`src/rtl/collision_arbiter.sv`:
```
// Per-frame snake-head/object overlap counter with prioritised event handshake, saturating score and sticky game-over.
// One cycle from frame_end or evt_ack to updated outputs; evt_valid holds until acked, and unacked food events block further food.
module collision_arbiter #(
   parameter int                    N_LAYERS    = 4,
   parameter logic [N_LAYERS-1:0]   LETHAL_MASK = 4'b1011,
   parameter int                    MIN_HITS    = 2,
   parameter int                    CNT_W       = 8,
   parameter int                    SCORE_W     = 8,
   parameter int                    LAYER_W     = (N_LAYERS > 1) ? $clog2(N_LAYERS) : 1
) (
   input  logic                 clk,
   input  logic                 reset,
   input  logic                 pix_valid,
   input  logic                 grn_snake_head,
   input  logic [N_LAYERS-1:0]  red_layer,
   input  logic                 frame_end,
   input  logic                 evt_ack,
   output logic [1:0]           state_o,
   output logic                 evt_valid,
   output logic [LAYER_W-1:0]   evt_layer,
   output logic [SCORE_W-1:0]   score_o,
   output logic                 game_over_o
);

   typedef enum logic [1:0] {
      RUN  = 2'b00,
      EAT  = 2'b01,
      DEAD = 2'b10
   } state_t;

   state_t              state;
   logic [CNT_W-1:0]    hit_cnt [N_LAYERS];
   logic [N_LAYERS-1:0] hit;
   logic [N_LAYERS-1:0] lethal_vec;
   logic [N_LAYERS-1:0] food_vec;
   logic [LAYER_W-1:0]  lethal_idx;
   logic [LAYER_W-1:0]  food_idx;
   logic                count_en;
   logic                ack_ok;

   assign count_en = pix_valid & grn_snake_head & ~frame_end & (state != DEAD);
   assign ack_ok   = evt_ack & evt_valid;
   assign state_o  = state;

   always_comb begin
      for (int i = 0; i < N_LAYERS; i++) begin
         hit[i] = 32'(hit_cnt[i]) >= 32'(MIN_HITS);
      end
      lethal_vec = hit & LETHAL_MASK;
      food_vec   = hit & ~LETHAL_MASK;
   end

   // Scan downwards so the lowest set index is the last one written.
   always_comb begin
      lethal_idx = '0;
      food_idx   = '0;
      for (int i = N_LAYERS - 1; i >= 0; i--) begin
         if (lethal_vec[i]) lethal_idx = LAYER_W'(i);
         if (food_vec[i])   food_idx   = LAYER_W'(i);
      end
   end

   always_ff @(posedge clk) begin
      for (int i = 0; i < N_LAYERS; i++) begin
         if (reset || frame_end || state == DEAD) begin
            hit_cnt[i] <= '0;
         end else if (count_en && red_layer[i] && hit_cnt[i] != '1) begin
            hit_cnt[i] <= hit_cnt[i] + 1'b1;
         end
      end
   end

   always_ff @(posedge clk) begin
      if (reset) begin
         state       <= RUN;
         evt_valid   <= 1'b0;
         evt_layer   <= '0;
         score_o     <= '0;
         game_over_o <= 1'b0;
      end else begin
         case (state)
            RUN, EAT: begin
               if (frame_end) begin
                  if (|lethal_vec) begin
                     state       <= DEAD;
                     evt_valid   <= 1'b1;
                     evt_layer   <= lethal_idx;
                     game_over_o <= 1'b1;
                  end else if (state == RUN || ack_ok) begin
                     // An ack arriving with frame_end frees the slot before the frame is judged.
                     if (|food_vec) begin
                        state     <= EAT;
                        evt_valid <= 1'b1;
                        evt_layer <= food_idx;
                        if (score_o != '1) score_o <= score_o + 1'b1;
                     end else begin
                        state     <= RUN;
                        evt_valid <= 1'b0;
                     end
                  end
               end else if (ack_ok) begin
                  state     <= RUN;
                  evt_valid <= 1'b0;
               end
            end
            DEAD: begin
               if (ack_ok) evt_valid <= 1'b0;
            end
            default: begin
               state     <= RUN;
               evt_valid <= 1'b0;
            end
         endcase
      end
   end

endmodule

```
`config.mk`:
```
export PLATFORM = ihp-sg13g2
export DESIGN_NAME = collision_arbiter
export DESIGN_NICKNAME = d
export VERILOG_FILES = /design/src/rtl/collision_arbiter.sv
export SDC_FILE = /design/constraint.sdc
export NUM_CORES = 1
export LEC_CHECK = 0
export BUFFER_PORTS_ARGS = -buffer_cell sg13g2_buf_2
export CAP_MARGIN = 20
export CELL_PAD_IN_SITES_DETAIL_PLACEMENT = 2
export CELL_PAD_IN_SITES_GLOBAL_PLACEMENT = 2
export CORE_MARGIN = 20
export CORE_UTILIZATION = 35
export DETAILED_ROUTE_END_ITERATION = 6
export PLACE_DENSITY = 0.69
export SETUP_SLACK_MARGIN = 0.2
export SLEW_MARGIN = 20
export SYNTH_ARGS = -nofsm -noshare
export SYNTH_HDL_FRONTEND = slang
export SYNTH_SLANG_ARGS = --single-unit
```
`constraint.sdc`:
```
create_clock -name clk -period 2.3 [get_ports clk]
set_clock_uncertainty 0.15 [all_clocks]
set_input_delay 0 -clock clk [delete_from_list [all_inputs] [get_ports clk]]
set_output_delay 0 -clock clk [all_outputs]
set_load 0.005 [all_outputs]
```
`ihp-sg13g2_excerpts/config.mk`:
```
# Some lines of ihp-sg13g2/config.mk
# The design's config.mk overrides what is set with ?=.
export DONT_USE_CELLS += \
sg13g2_lgcp_1 \
sg13g2_sighold \
sg13g2_slgcp_1 \
sg13g2_dfrbp_2
export IO_PLACER_V ?= Metal2
export IO_PLACER_H ?= Metal3
export CORE_MARGIN ?= 17.5
export PLACE_DENSITY ?= 0.65
export MIN_ROUTING_LAYER    ?= Metal2
export MAX_ROUTING_LAYER    ?= Metal5
```
`ihp-sg13g2_excerpts/tech.lef`:
```
# Some lines of ihp-sg13g2/lef/sg13g2_tech.lef
LAYER Metal2
  TYPE ROUTING ;
  DIRECTION VERTICAL ;
  PITCH 0.48 ;
  WIDTH 0.20 ;
END Metal2
LAYER Metal3
  TYPE ROUTING ;
  DIRECTION HORIZONTAL ;
  PITCH 0.42 ;
  WIDTH 0.20 ;
END Metal3
LAYER Metal4
  TYPE ROUTING ;
  DIRECTION VERTICAL ;
  PITCH 0.48 ;
  WIDTH 0.20 ;
END Metal4
LAYER Metal5
  TYPE ROUTING ;
  DIRECTION HORIZONTAL ;
  PITCH 0.42 ;
  WIDTH 0.20 ;
END Metal5
# Some lines of ihp-sg13g2/lef/sg13g2_stdcell.lef
SITE CoreSite
  CLASS CORE ;
  SIZE 0.48 BY 3.78 ;
END CoreSite
```
`ihp-sg13g2_excerpts/setRC.tcl`:
```
# Some lines of ihp-sg13g2/setRC.tcl
# kohm/um and pF/um, for estimates until the routed wires are extracted.
set_layer_rc -layer Metal2 -resistance 2.53519E-03 -capacitance 1.69121E-04
set_layer_rc -layer Metal3 -resistance 1.54329E-03 -capacitance 1.82832E-04
set_layer_rc -layer Metal4 -resistance 6.31424E-04 -capacitance 1.66454E-04
set_layer_rc -layer Metal5 -resistance 6.84051E-04 -capacitance 8.57431E-05
set_wire_rc -signal -resistance 2.07259E-03 -capacitance 1.73072E-04
set_wire_rc -clock -resistance 2.48603E-03 -capacitance 1.44812E-04
```
`ihp-sg13g2_excerpts/cells.lib`:
```
/* An excerpt, not the whole library; the values are those that the flow read. Cells: for some kinds
   of gate, the type with the most total area after synthesis of run 1. Some cells of the worst
   setup path after synthesis of run 1 are included. Some of that path's arcs have their delay
   table, in full. Further tables are examples, with their first few index points only. Everything
   else is left out. */
/* ihp-sg13g2/lib/sg13g2_stdcell_typ_1p20V_25C.lib */
library (sg13g2_stdcell_typ_1p20V_25C) {
  delay_model : table_lookup;
  capacitive_load_unit (1,pf);
  leakage_power_unit : "1pW";
  time_unit : "1ns";
  voltage_unit : "1V";
  nom_temperature : 25;
  nom_voltage : 1.2;
  operating_conditions (sg13g2_stdcell_typ_1p20V_25C) {
    process : 1;
    temperature : 25;
    voltage : 1.2;
  }
  power_lut_template (POWER_7x7ds1) {
    variable_1 : input_transition_time;
    variable_2 : total_output_net_capacitance;
  }
  lu_table_template (TIMING_DELAY_7x7ds1) {
    variable_1 : input_net_transition;
    variable_2 : total_output_net_capacitance;
  }
  power_lut_template (passive_POWER_7x1ds1) {
    variable_1 : input_transition_time;
  }
  cell (sg13g2_and4_1) {
    area : 14.5152;
    pin (X) {
      direction : "output";
      function : "(A*B*C*D)";
      timing () {
        related_pin : "A";
        timing_sense : positive_unate;
        timing_type : combinational;
        cell_rise (TIMING_DELAY_7x7ds1) {
          index_1 ("0.0186, 0.0966, 0.174, 0.3294, 0.6408, 1.263, 2.5074");
          index_2 ("0.001, 0.0234, 0.039, 0.0648, 0.108, 0.18, 0.3");
          values ( \
            "0.113783, 0.19665, 0.242218, 0.314731, 0.434768, 0.634549, 0.966897", \
            "0.14386, 0.227413, 0.2729, 0.345443, 0.465448, 0.665044, 0.997441", \
            "0.168425, 0.252895, 0.298685, 0.371451, 0.491633, 0.691146, 1.02355", \
            "0.205512, 0.291996, 0.338017, 0.410977, 0.531537, 0.730977, 1.06367", \
            "0.258575, 0.351427, 0.397371, 0.469836, 0.589715, 0.788515, 1.12142", \
            "0.332953, 0.439785, 0.486001, 0.559043, 0.678693, 0.87797, 1.20978", \
            "0.438103, 0.566954, 0.618976, 0.693217, 0.813993, 1.01386, 1.3455" \
          );
        }
      }
    }
    pin (A) {
      direction : "input";
      capacitance : 0.00236977;
    }
    pin (B) {
      direction : "input";
      capacitance : 0.00249579;
    }
    pin (C) {
      direction : "input";
      capacitance : 0.00249119;
    }
    pin (D) {
      direction : "input";
      capacitance : 0.00249915;
    }
  }
  cell (sg13g2_dfrbpq_1) {
    area : 48.9888;
    cell_leakage_power : 510.516;
    pin (Q) {
      direction : "output";
      function : "IQ";
    }
    pin (CLK) {
      direction : "input";
      capacitance : 0.00276968;
      internal_power () {
        rise_power (passive_POWER_7x1ds1) {
          index_1 ("0.0186, 0.0966");
          values ( \
            "0.0110468, 0.0106605" \
          );
        }
      }
    }
    pin (D) {
      direction : "input";
      capacitance : 0.00141962;
    }
    pin (RESET_B) {
      direction : "input";
      capacitance : 0.00508666;
    }
    ff (IQ,IQN) {
      clear : "RESET_B'";
      clocked_on : "CLK";
      next_state : "D";
    }
  }
  cell (sg13g2_nand3_1) {
    area : 9.072;
    cell_leakage_power : 87.1848;
    pin (Y) {
      direction : "output";
      function : "!(A*B*C)";
    }
    pin (A) {
      direction : "input";
      capacitance : 0.00287977;
    }
    pin (B) {
      direction : "input";
      capacitance : 0.00300949;
    }
    pin (C) {
      direction : "input";
      capacitance : 0.00297917;
    }
  }
  cell (sg13g2_nor2_1) {
    area : 7.2576;
    cell_leakage_power : 82.9235;
    pin (Y) {
      direction : "output";
      function : "!(A+B)";
      internal_power () {
        related_pin : "B";
        rise_power (POWER_7x7ds1) {
          index_1 ("0.0186, 0.0966");
          index_2 ("0.001, 0.0234");
          values ( \
            "0.00214703, 0.00254861", \
            "0.00206685, 0.00230515" \
          );
        }
      }
    }
    pin (A) {
      direction : "input";
      capacitance : 0.00304068;
    }
    pin (B) {
      direction : "input";
      capacitance : 0.00291906;
    }
  }
  cell (sg13g2_nor4_2) {
    area : 21.7728;
    pin (Y) {
      direction : "output";
      function : "!(A+B+C+D)";
      timing () {
        related_pin : "D";
        timing_sense : negative_unate;
        timing_type : combinational;
        cell_rise (TIMING_DELAY_7x7ds1) {
          index_1 ("0.0186, 0.0966, 0.174, 0.3294, 0.6408, 1.263, 2.5074");
          index_2 ("0.001, 0.0468, 0.078, 0.1296, 0.216, 0.36, 0.6");
          values ( \
            "0.0622659, 0.339914, 0.524625, 0.829638, 1.33947, 2.18925, 3.60652", \
            "0.0865372, 0.365531, 0.550956, 0.856861, 1.36738, 2.21835, 3.6346", \
            "0.10441, 0.392836, 0.578081, 0.88404, 1.39485, 2.24543, 3.66182", \
            "0.129409, 0.45039, 0.636735, 0.941819, 1.453, 2.30386, 3.72115", \
            "0.166101, 0.55329, 0.753328, 1.06395, 1.57442, 2.42375, 3.84058", \
            "0.220015, 0.705173, 0.942359, 1.28658, 1.81679, 2.66525, 4.07752", \
            "0.301002, 0.919793, 1.21571, 1.63282, 2.23821, 3.14494, 4.57077" \
          );
        }
      }
    }
    pin (A) {
      direction : "input";
      capacitance : 0.00575888;
    }
    pin (B) {
      direction : "input";
      capacitance : 0.00571716;
    }
    pin (C) {
      direction : "input";
      capacitance : 0.00567206;
    }
    pin (D) {
      direction : "input";
      capacitance : 0.00553397;
    }
  }
}
```
---- Word-level counts from Yosys, hierarchy flattened ----
Memory sizes are Yosys's and may differ from the RTL's.
Cells that the tools add are included.
storage, ports and cells
  register bits ........................... 14
  bits in latches ......................... 0
  bits in writable memories ............... 32
  bits in read-only memories .............. 0
  input port bits ......................... 10
  output and inout bits ................... 14
  logic and storage cells ................. 92
  memories kept ........................... 1
cells by class
  add/subtract/negate cells ............... 5
  $mul .................................... 0
  divide/modulo/power cells ............... 0
  order comparisons ....................... 4
  equal/unequal tests ..................... 10
  shift-type cells ........................ 0
  multiplexer cells ....................... 36
  bitwise operators ....................... 11
  reductions and logical operators ........ 20
memory list
  name     depth  width  rd ports  clocked after Yosys merged registers in  write ports  line  source
  hit_cnt  4      8      4         0                                        4            32    logic [CNT_W-1:0] hit_cnt [N_LAYERS];
operators with widths
  kind                   count
  $add A8 B1 Y8 const B  5
  $ne A8 B8 Y1 const B   5
  $ge A8 B2 Y1 const B   4
  $mux W8                4
  $mux W1                20
  $mux W2                10
  $logic_and A1 B1 Y1    8
  $reduce_and A3 Y1      2
  $reduce_and A6 Y1      1
  $and A1 B1 Y1          4
  $ne A4 B4 Y1 const B   1
  $or A1 B1 Y1           4
  $pmux W2 S2            1
  $reduce_and A4 Y1      1
  $reduce_bool A2 Y1     2
  $logic_or A1 B1 Y1     3
  $ne A3 B3 Y1 const B   1
  $not A1 Y1             3
  $reduce_or A3 Y1       1
  $eq A2 B1 Y1 const B   1
  $eq A2 B2 Y1 const B   1
  $logic_not A2 Y1       1
  $ne A2 B2 Y1 const B   1
  $pmux W1 S2            1
  $reduce_or A2 Y1       1

---- Longest topological paths before layout ----
Gate-level depths: netlist of run 1.
  depth after elaboration ................. 9
  depth in mapped cells ................... 7
  depth with buffers taken out ............ 5

---- Least setup slack after synthesis of run 1 ----
No wires, ideal clock.
  kind .................................... reg2reg
  start ................................... memory hit_cnt[0][5]
  end ..................................... register score_o[2]
  data arrival time ....................... 1.105 ns
  required time ........................... 2.032 ns
  setup slack ............................. 0.927 ns
  cell stages (with the launch flop) ...... 6
  path buffers ............................ 0
  period minus slack after synthesis ...... 1.373 ns
  cell sequence ........................... dfrbpq_1 -> or4_1 -> nor4_2 -> and4_1 -> nand3_1 -> mux2_1
RTL lines
  item                  line  source
  from (decl)           32
  to (signal assigned)  95    if (score_o != '1) score_o <= score_o + 1'b1;
  to (decl)             21    output logic [SCORE_W-1:0] score_o,

---- The excerpt's cells in the synthesized netlist of run 1 ----
instances and area
  cell              count  total area (um^2)
  dfrbpq_1          46     2253.5
  nor2_1            33     239.5
  nand3_1           25     226.8
  and4_1            13     188.7
  nor4_2            1      21.8
  other types (24)  145    1426.1
  total             263    4356.3

---- Slew, load and delay along the worst setup path after synthesis of run 1 ----
No wires, ideal clock.
launch
  kind .................................... reg2reg
  clock arrival at the launching flip-flop .. 0.0000 ns
arc by arc
  cell      pins    edges       input transition (ns)  load capacitance (pF)  arc delay (ns)  output arrival (ns)
  dfrbpq_1  CLK->Q  rise->fall  0.0000                 0.0197                 0.1911          0.1911
  or4_1     B->X    fall->fall  0.0681                 0.0054                 0.2150          0.4061
  nor4_2    D->Y    fall->rise  0.0496                 0.0278                 0.2345          0.6406
  and4_1    A->X    rise->rise  0.2904                 0.0082                 0.2239          0.8644
  nand3_1   C->Y    rise->fall  0.0647                 0.0050                 0.0972          0.9616
  mux2_1    S->X    fall->rise  0.0802                 0.0014                 0.1432          1.1047
at the end point
  data arrival time ....................... 1.1047 ns
  required time ........................... 2.0319 ns
  setup slack ............................. 0.9272 ns

==> results_dict.tcl, run 1 <==
set metrics [dict create \
    num-nets-final 364 \
    vias 2065 \
    relSlewSlack_pct 81.7 \
    numCtsBuffers 9 \
    drt_wl_total_um 8370 \
    ir_drop_mv 3.23 \
    track_usage_pct 5.27 \
    fin_setup_tns_ns 0 \
    drv_cap 0 \
    synth_area_um2 4360 \
    hold_buffers 11 \
    cts_tree "done" \
    power_leakage_uw 0.417 \
    yosys_warnings 1 \
    finalHoldViolCount 0 \
    drv_fanout 0 \
    post_drt_wl_per_cell_um 23.6 \
    powerDensity_nw_per_um2 281 \
    dr.pass1.iters 4 \
    clkSlewWorstSetupHoldPaths_ns 0.05 \
    finalSetupViolations 0 \
    drt_iter0_drc 44 \
    critPathArrivalTime_ns 1.54 \
    fin_util_pct 44.3 \
    vias_per_cell 5.83 \
    crit_fanout 7 \
    required_ns 2.27 \
    grt_max_degree 9 \
    taps 0 \
    worst-setup-path-type "register to register" \
    first_global_vias 2257 \
    grt_use_metal2_pct 13.8 \
    die-area_um2 23000 \
    clock_path_buffers 2 \
    yosysSeqAreaShare_pct 51.7 \
    gp_congestion 0.502 \
    worstSetupStartpointType "register" \
    dp_cells 332 \
    period_needed_ns 1.57 \
    start_util_pct 37.0 \
    syn_inst 263 \
    yosys.area.top_type "dfrbpq_1" \
    worstHoldPathType "primary input to register" \
    core_area_um2 11800 \
    fin_crit_sh_pct 68.3 \
    cts_resized 0 \
    insertion_delay_ns 0.23 \
    dieWidth_um 152 \
    post-place-ws_ns 0.733 \
    worst_slack_ns 0.730 \
    busiest_layer "Metal2" \
    dp_hpwl_um 6410 \
    layout_common_cells "dfrbpq_1 (46), tiehi (46), nor2_1 (33)" \
    area_growth_syn_to_layout_pct 19.8 \
    numClockSinks 46 \
    cts_setup_buffers 0 \
    final_layout_size_suffix_gt1_share_pct 9.60 \
    fmax_mhz 637 \
    synth.area.top_cells "dfrbpq_1 (52%), nor2_1 (5.5%), nand3_1 (5.2%)" \
    die_h_um 152 \
    status "complete, no violations" \
    overflow 0 \
    rsz0062_at_grt "false" \
    placement_rows 28 \
    metal3_usage_pct 7.95 \
    root_buffer "buf_4" \
    hold_ws_ns 0.130 \
    drv_slew 0 \
    antenna_found_initial 0 \
    h-tree-depth 3 \
    cp-end-kind "register" \
    yosysTopAreaCellShare_pct 51.7 \
    grt.metal4_usage_pct 0 \
    n_antenna_cell 0 \
    post-route-drc-count 0 \
    worstMarginPinSlew_ns 0.460 \
    fin_cells 354 \
    grt_pass1_wl_um 14200 \
    io_pins 24 \
    portBuffers 23 \
    final_antenna_net_count 0 \
    avgSynthCellArea_um2 16.6 \
    synth-seq-cells 46 \
    ys_types 29 \
]
through the flow:
stage          area (um^2)  power [uW]
2_1_floorplan         4680        1120
3_3_place_gp          4900        1130
3_5_place_dp          4900        1130
4_1_cts               5220        1480
5_1_grt               5220        1510
6_report              5220        1460
routing by layer:
layer   vias to the layer above  wire length (um)  part of all wire, %
Metal5                        -                 0                    0
Metal3                       15              3590                   43
Metal2                      934              4750                   57
Metal1                     1116                 -                    -
Metal4                        0                31                 0.37
power breakdown:
group          total (uW)  switching [uW]  internal (uW)
sequential           1080            1.56           1080
clock                 335             188            147
combinational        47.6            28.7           18.8
total                1460             218           1250
final timing paths:
check                               from  slack [ns]                  endpoint  cells past startpoint
max          hit_cnt[2][5]$_SDFFCE_PN0P_        0.73   score_o[2]$_SDFFE_PP0P_                      5
min                                reset        0.13  game_over_o$_SDFFE_PP0P_                      3
min reg2reg     game_over_o$_SDFFE_PP0P_        0.14  game_over_o$_SDFFE_PP0P_                      2
max reg2reg  hit_cnt[2][5]$_SDFFCE_PN0P_        0.73   score_o[2]$_SDFFE_PP0P_                      5
cell usage after synthesis, drive strengths merged:
library cell / instances
nor2: 33
or4: 1
and2: 6
buf: 8
o21ai: 8
xnor2: 8
a22oi: 1
nand2: 12
or2: 1
and3: 3
nor2b: 6
inv: 13
a21oi: 22
or3: 1
nor3: 20
mux2: 2
nand4: 11
xor2: 9
nand3b: 1
a221oi: 4
nand2b: 1
tiehi: 1
dfrbpq: 46
nand3: 25
and4: 14
nor4: 6
sequential cells by signal, indices dropped and copies added, names as in the netlist:
signal	count
evt_layer	2
game_over_o	1
state_o	2
score_o	8
evt_valid	1
hit_cnt	32
kinds of logic (layout without fill, tap and decap cells):
| kind of cell | after synthesis | count (layout) | synth area share, % |
|---|---|---|---|
| other | 1 | 46 | 0.167 |
| buffers and inverters | 21 | 67 | 3.00 |
| AO/OA/AOI/OAI | 35 | 35 | 7.83 |
| multiplexers | 2 | 2 | 0.833 |
| AND/OR/NAND/NOR | 141 | 141 | 30.8 |
| flip-flops | 46 | 46 | 51.7 |
| XOR/XNOR | 17 | 17 | 5.66 |
worst max-delay path, cell delays in order, from the launching register on:
cell and delay, ns:
dfrbpq_1 0.25, nor4_1 0.10, a221oi_1 0.41, and4_1 0.29
nand3_1 0.11, mux2_1 0.15
cell type report:
| cell class | count | area (um^2) |
|---|---|---|
| fill | 796 | 6570 |
| inverter | 13 | 70.8 |
| sequential | 46 | 2250 |
| multi-input combinational | 195 | 1960 |
| timing repair buffer | 43 | 454 |
| clock inverter | 2 | 10.9 |
| tie | 46 | 334 |
| clock buffer | 9 | 131 |
Note: power is estimated with default switching activity, not from simulation.
==> inputs of run 2 (changes only) <==
--- a/config.mk
+++ b/config.mk
@@ -5,6 +5,7 @@
 export SDC_FILE = /design/constraint.sdc
 export NUM_CORES = 1
 export LEC_CHECK = 0
+export ABC_AREA = 1
 export BUFFER_PORTS_ARGS = -buffer_cell sg13g2_buf_2
 export CAP_MARGIN = 20
 export CELL_PAD_IN_SITES_DETAIL_PLACEMENT = 2
@@ -12,7 +13,7 @@
 export CORE_MARGIN = 20
 export CORE_UTILIZATION = 35
 export DETAILED_ROUTE_END_ITERATION = 6
-export PLACE_DENSITY = 0.69
+export PLACE_DENSITY = 0.72
 export SETUP_SLACK_MARGIN = 0.2
 export SLEW_MARGIN = 20
 export SYNTH_ARGS = -nofsm -noshare
==> constraint.sdc (replaced) <==
create_clock -name clk -period 1.55 [get_ports clk]
set_clock_uncertainty 0.15 [all_clocks]
set_input_delay 0 -clock clk [delete_from_list [all_inputs] [get_ports clk]]
set_output_delay 0 -clock clk [all_outputs]
set_load 0.005 [all_outputs]
==> results_dict.tcl, run 2 <==
set metrics [dict create \
    min_from "reset" \
    root_buffer "buf_4" \
    portBuffers 23 \
    start_util_pct 37.1 \
    yosysSeqAreaShare_pct 48.2 \
    crit_chain "nand2_2 > nor3_2 > nand3_1 > buf_1 > nor3_2 > buf_4 > nor3_2 > nor2b_1 > nor2_2" \
    fin_crit_sh_pct 90.9 \
    worst-setup-path-type "register to register" \
    finalHoldViolCount 0 \
    nFillCells 856 \
    layout_commonest_cell "nand2_1" \
    post_drt_wl_per_cell_um 22.8 \
    final_antenna_net_count 0 \
    critPathArrivalTime_ns 1.38 \
    yosys_warnings 1 \
    finalSetupViolations 0 \
    synth-seq-cells 46 \
    antenna_found_initial 0 \
    reg2reg_from "score_o[1]$_SDFFE_PP0P_" \
    cts_tree "done" \
    busiest_layer "Metal2" \
    area_growth_syn_to_layout_pct 40.3 \
    grt.metal4_usage_pct 0 \
    gp_congestion 0.461 \
    slowest_stage "dfrbpq_2" \
    rsz0062_at_grt "true" \
    placement_rows 29 \
    ys_types 24 \
    numCtsBuffers 9 \
    drv_cap 0 \
    yosysTopAreaCellShare_pct 48.2 \
    crit_top_cell "nor3_2" \
    layout_common_cells "nand2_1 (73), buf_1 (72), tiehi (46)" \
    metal3_usage_pct 8.50 \
    grt_max_degree 9 \
    synth_area_um2 4680 \
    worst_slack_ns 0.141 \
    insertion_delay_ns 0.24 \
    seqPwrFrac_pct 72.4 \
    yosys.area.top_type "dfrbpq_1" \
    crit_start "score_o[1]$_SDFFE_PP0P_" \
    fmax_mhz 710 \
    synth.most_common_cell "nand2_1" \
    cp-end-kind "register" \
    synth.area.top_cells "dfrbpq_1 (48%), nand2_1 (17%), nand3_1 (7.6%)" \
    dp_hpwl_um 7210 \
    largest_reg_flops 32 \
    fin_setup_tns_ns 0 \
    drv_slew 0 \
    top_register "hit_cnt" \
    crit_fanout 5 \
    taps 0 \
    grt_pass1_wl_um 16100 \
    final_layout_size_suffix_gt1_share_pct 30.1 \
    n_antenna_cell 0 \
    core_area_um2 12600 \
    worstHoldPathType "primary input to register" \
    drv_fanout 0 \
    ir_drop_mv 6.04 \
    drt_wl_total_um 11900 \
    clock_path_buffers 2 \
    die_h_um 156 \
    period_needed_ns 1.41 \
    dr.pass1.iters 4 \
    avgSynthCellArea_um2 13.6 \
    num-nets-final 531 \
    first_global_vias 2717 \
    die-area_um2 24200 \
    synth_commonest_cells "nand2_1 (109), dfrbpq_1 (46), inv_1 (39), nand3_1 (39), nor2_1 (31)" \
    powerDensity_nw_per_um2 339 \
    worstMarginPinSlew_ns 0.237 \
    drt_iter0_drc 89 \
    largestRegisters "hit_cnt: 32 flops, score_o: 8 flops" \
    track_usage_pct 5.80 \
    sw_frac_of_total_pct 15.7 \
    cellInternalPower_uw 1870 \
    status "complete, no violations" \
    vias_per_cell 5.13 \
    switching_power_uw 350 \
    post-route-drc-count 0 \
    power_leakage_uw 0.399 \
    h-tree-depth 3 \
    io_pins 24 \
    overflow 0 \
    syn_inst 345 \
    clkSlewWorstSetupHoldPaths_ns 0.05 \
    vias 2672 \
    synth_ff_type "dfrbpq_1" \
    grt_use_metal2_pct 15.6 \
    max_stage_delay_ns 0.21 \
    post-place-ws_ns 0.0624 \
    relSlewSlack_pct 90.5 \
    p_comb_share_pct 5.0 \
    worstSetupStartpointType "register" \
    dieWidth_um 156 \
    clock_power_share_pct 22.6 \
    numClockSinks 46 \
    required_ns 1.52 \
]
run 2: cells by family (layout without fill, tap and decap cells):
logic type / count (synthesis) / count (layout) / synth area share, %
flops: 46 / 46 / 48.2
simple gates: 237 / 237 / 42.1
xor+xnor: 1 / 1 / 0.310
other cells: 1 / 46 / 0.155
buf+inv: 41 / 172 / 5.00
compound gates: 19 / 19 / 4.26
run 2: layout make-up:
type	instances	area, um^2	area share (%)
Sequential cell	46	2290	34.9
Multi-Input combinational cell	257	2400	36.6
Clock inverter	2	10.9	0.166
Timing Repair Buffer	121	1160	17.7
Clock buffer	9	131	1.99
Tie cell	46	334	5.08
Inverter	40	230	3.51
run 2: worst paths after layout:
| path | slack [ns] | cells past startpoint | endpoint |
|---|---|---|---|
| max reg2reg | 0.14 | 9 | score_o[5]$_SDFFE_PP0P_ |
| min reg2reg | 0.15 | 2 | hit_cnt[0][6]$_SDFFCE_PN0P_ |
| max | 0.14 | 9 | score_o[5]$_SDFFE_PP0P_ |
| min | 0.04 | 5 | state_o[0]$_SDFFE_PP0P_ |
run 2: worst max-delay path: cells and delay by family, from the launching register on:
| family | cells | cell delay (ns) |
|---|---|---|
| and+or+nand+nor | 7 | 0.65 |
| DFF | 1 | 0.21 |
| buffers and inverters | 2 | 0.26 |
run 2: stage by stage:
step | cell area [um^2] | hold slack [ns] | power, uW | utilization [%] | cells
after global placement | 5300 | 0.0311 | 1690 | 42.0 | 426
after global routing | 6570 | 0.0328 | 2300 | 52.0 | 521
after floorplan | 5010 | -0.0973 | 1670 | - | 390
final | 6570 | 0.0407 | 2220 | 52.0 | 521
after CTS | 5830 | 0.0407 | 2210 | 46.2 | 465
after detailed placement | 5300 | 0.0265 | 1690 | 42.0 | 426
run 2: what timing repair did:
action / CTS / global route
gates resized for setup: 24 / 76
pin swaps: 12 / 44
hold buffers: 7 / 1
setup buffers: 21 / 55
setup endpoints to repair: 38 / 39
hold endpoints to repair: 38 / 4
run 2: power groups by stage:
stage / sequential [uW] / combinational, uW / clock, uW
global route: 1610 / 121 / 570
CTS: 1610 / 82.7 / 521
detailed placement: 1630 / 63.6 / 0
global placement: 1630 / 62.9 / 0
finish: 1610 / 110 / 504
floorplan: 1630 / 40.6 / 0
run 2: layer usage:
metal,part of all wire [%],up-vias,wire (um)
Metal4,1.1,0,125
Metal3,38,24,4510
Metal1,-,1441,-
Metal5,0,-,0
Metal2,61,1207,7230
==> inputs of run 3 (changes only) <==
--- a/config.mk
+++ b/config.mk
@@ -10,7 +10,7 @@
 export CAP_MARGIN = 20
 export CELL_PAD_IN_SITES_DETAIL_PLACEMENT = 2
 export CELL_PAD_IN_SITES_GLOBAL_PLACEMENT = 2
-export CORE_MARGIN = 20
+export CORE_MARGIN = 17
 export CORE_UTILIZATION = 35
 export DETAILED_ROUTE_END_ITERATION = 6
 export PLACE_DENSITY = 0.72
==> results_dict.tcl, run 3 (same netlist as run 2, synthesis figures left out) <==
set metrics [dict create \
    status "complete, no violations" \
    worstMarginPinSlew_ns 0.240 \
    drv_slew 0 \
    wl_metal4_um 118 \
    seqPwrFrac_pct 72.9 \
    worstHoldPathType "primary input to register" \
    core_area_um2 13100 \
    largestRegisters "hit_cnt: 32 flops, score_o: 8 flops" \
    final_layout_size_suffix_gt1_share_pct 27.7 \
    power_leakage_uw 0.437 \
    r2r_end "evt_layer[0]$_SDFFE_PP0P_" \
    crit_start "hit_cnt[0][4]$_SDFFCE_PN0P_" \
    numCtsBuffers 9 \
    cp-end-kind "register" \
    top_register "hit_cnt" \
    fin_setup_tns_ns 0 \
    sw_frac_of_total_pct 15.3 \
    dp_cells 422 \
    n_antenna_cell 0 \
    final_antenna_net_count 0 \
    placement_rows 30 \
    drv_fanout 0 \
    vias_per_cell 5.00 \
    clkSlewWorstSetupHoldPaths_ns 0.05 \
    taps 0 \
    drv_cap 0 \
    relSlewSlack_pct 90.4 \
    layout_common_cells "nand2_1 (79), buf_1 (53), tiehi (46)" \
    layout_commonest_cell "nand2_1" \
    hold_ws_ns 0.104 \
    dp_hpwl_um 6870 \
    gp_congestion 0.458 \
    largest_reg_flops 32 \
    period_needed_ns 1.35 \
    reg2reg_from "hit_cnt[0][4]$_SDFFCE_PN0P_" \
    clock_power_share_pct 22.4 \
    overflow 0 \
    rsz0062_at_grt "true" \
    numClockSinks 46 \
    dr.pass1.iters 4 \
    post-route-drc-count 0 \
    r2r_cells 11 \
    portBuffers 23 \
    crit_fanout 6 \
    antenna_found_initial 0 \
    required_ns 1.52 \
    slowest_stage "dfrbpq_1" \
    cts_tree "done" \
    track_usage_pct 6.00 \
    drt_wl_total_um 10200 \
    fmax_mhz 739 \
    critPathTopFamily "simple AND/OR/NAND/NOR gates" \
    root_buffer "buf_4" \
    finalSetupViolations 0 \
    worst-setup-path-type "register to register" \
    metal3_length_um 4020 \
    die_h_um 150 \
    grt_pass1_wl_um 15600 \
    stdcell_area_um2 6340 \
    critical_path_buf_inv_count 2 \
    finalHoldViolCount 0 \
    clock_path_buffers 2 \
    io_pins 24 \
    critPathArrivalTime_ns 1.32 \
    crit_end "evt_layer[0]$_SDFFE_PP0P_" \
    cellInternalPower_uw 1870 \
    post_drt_wl_per_cell_um 20.4 \
    start_util_pct 35.8 \
    rrSetupSlack_ns 0.20 \
    powerDensity_nw_per_um2 349 \
    switching_power_uw 337 \
    die-area_um2 22400 \
    cp_num_cells 11 \
    p_comb_share_pct 4.7 \
    grt_max_degree 9 \
    dieWidth_um 150 \
    drt_iter0_drc 109 \
    worstSetupStartpointType "register" \
    placed_area_um2 5270 \
    vias 2497 \
    fin_crit_sh_pct 87.3 \
    fin_cells 499 \
    insertion_delay_ns 0.23 \
    first_global_vias 2688 \
    post-place-ws_ns 0.0893 \
    max_stage_delay_ns 0.22 \
    crit_chain "nor2_1 > nand2_1 > nor2_2 > nand2_2 > nor2b_2 > buf_1 > nand3_1 > buf_4 > nand3_1 > nand2_1 > nor2_2" \
    nFillCells 892 \
    h-tree-depth 3 \
    ir_drop_mv 7.79 \
    wl_metal2_um 6050 \
    area_growth_syn_to_layout_pct 35.4 \
    worst_slack_ns 0.196 \
    routed.top_layer "Metal4" \
    num-nets-final 509 \
]
run 3: changes by cell type in the layout (fill, tap and decap cells not counted), sizes merged:
cell	delta
dlygate4sd2	-1
buf	-21
run 3: area by class of cell:
class                   instances  area, um^2  area share (%)
clock buffers                   9         131            2.06
inverters                      40         232            3.67
flip-flops and latches         46        2280            36.0
repair buffers                 99         980            15.5
tie cells                      46         334            5.27
clock inverters                 2        10.9           0.172
multi-input cells             257        2370            37.3
run 3: through the flow:
stage / util (%) / total power, uW
detailed placement: 40.4 / 1690
global placement: 40.4 / 1690
global route: 48.5 / 2280
CTS: 44.1 / 2200
floorplan: - / 1670
finish: 48.5 / 2210
run 3: worst reg2reg max path: stages (launching register included):
cell and delay, ns:
dfrbpq_1 0.22, nor2_1 0.08, nand2_1 0.09, nor2_2 0.10, nand2_2 0.07, nor2b_2 0.10, buf_1 0.10, nand3_1 0.08
buf_4 0.11, nand3_1 0.05, nand2_1 0.06, nor2_2 0.05
run 3: worst min-delay path by stage:
stage	slack [ns]	start	end	depth (start not counted)
2_1_floorplan	-0.1	reset	evt_valid$_SDFFE_PP0P_	1
3_3_place_gp	0.03	reset	evt_valid$_SDFFE_PP0P_	2
3_5_place_dp	0.03	reset	evt_valid$_SDFFE_PP0P_	2
4_1_cts	0.07	pix_valid	hit_cnt[3][5]$_SDFFCE_PN0P_	8
5_1_grt	0.12	pix_valid	hit_cnt[2][6]$_SDFFCE_PN0P_	8
6_report	0.10	pix_valid	hit_cnt[2][5]$_SDFFCE_PN0P_	8
run 3: power groups by stage:
stage	Clock, uW	Combinational [uW]	Sequential [uW]
2_1_floorplan	0	40.6	1630
3_3_place_gp	0	63.4	1630
3_5_place_dp	0	63.7	1630
4_1_cts	513	81.6	1610
5_1_grt	561	116	1610
6_report	495	104	1610
run 3: routing by layer:
layer,vias up,track usage [%]
Metal1,1392,-
Metal2,1085,15.5
Metal3,20,9.19
Metal4,0,0
Metal5,-,0
run 3: timing repair:
item | in CTS | in global routing
endpoints found under the hold margin | 39 | 0
endpoints found under the setup margin | 40 | 40
setup buffers | 20 | 39
pin swaps | 9 | 30
hold buffers | 7 | 0
resized for setup | 14 | 63
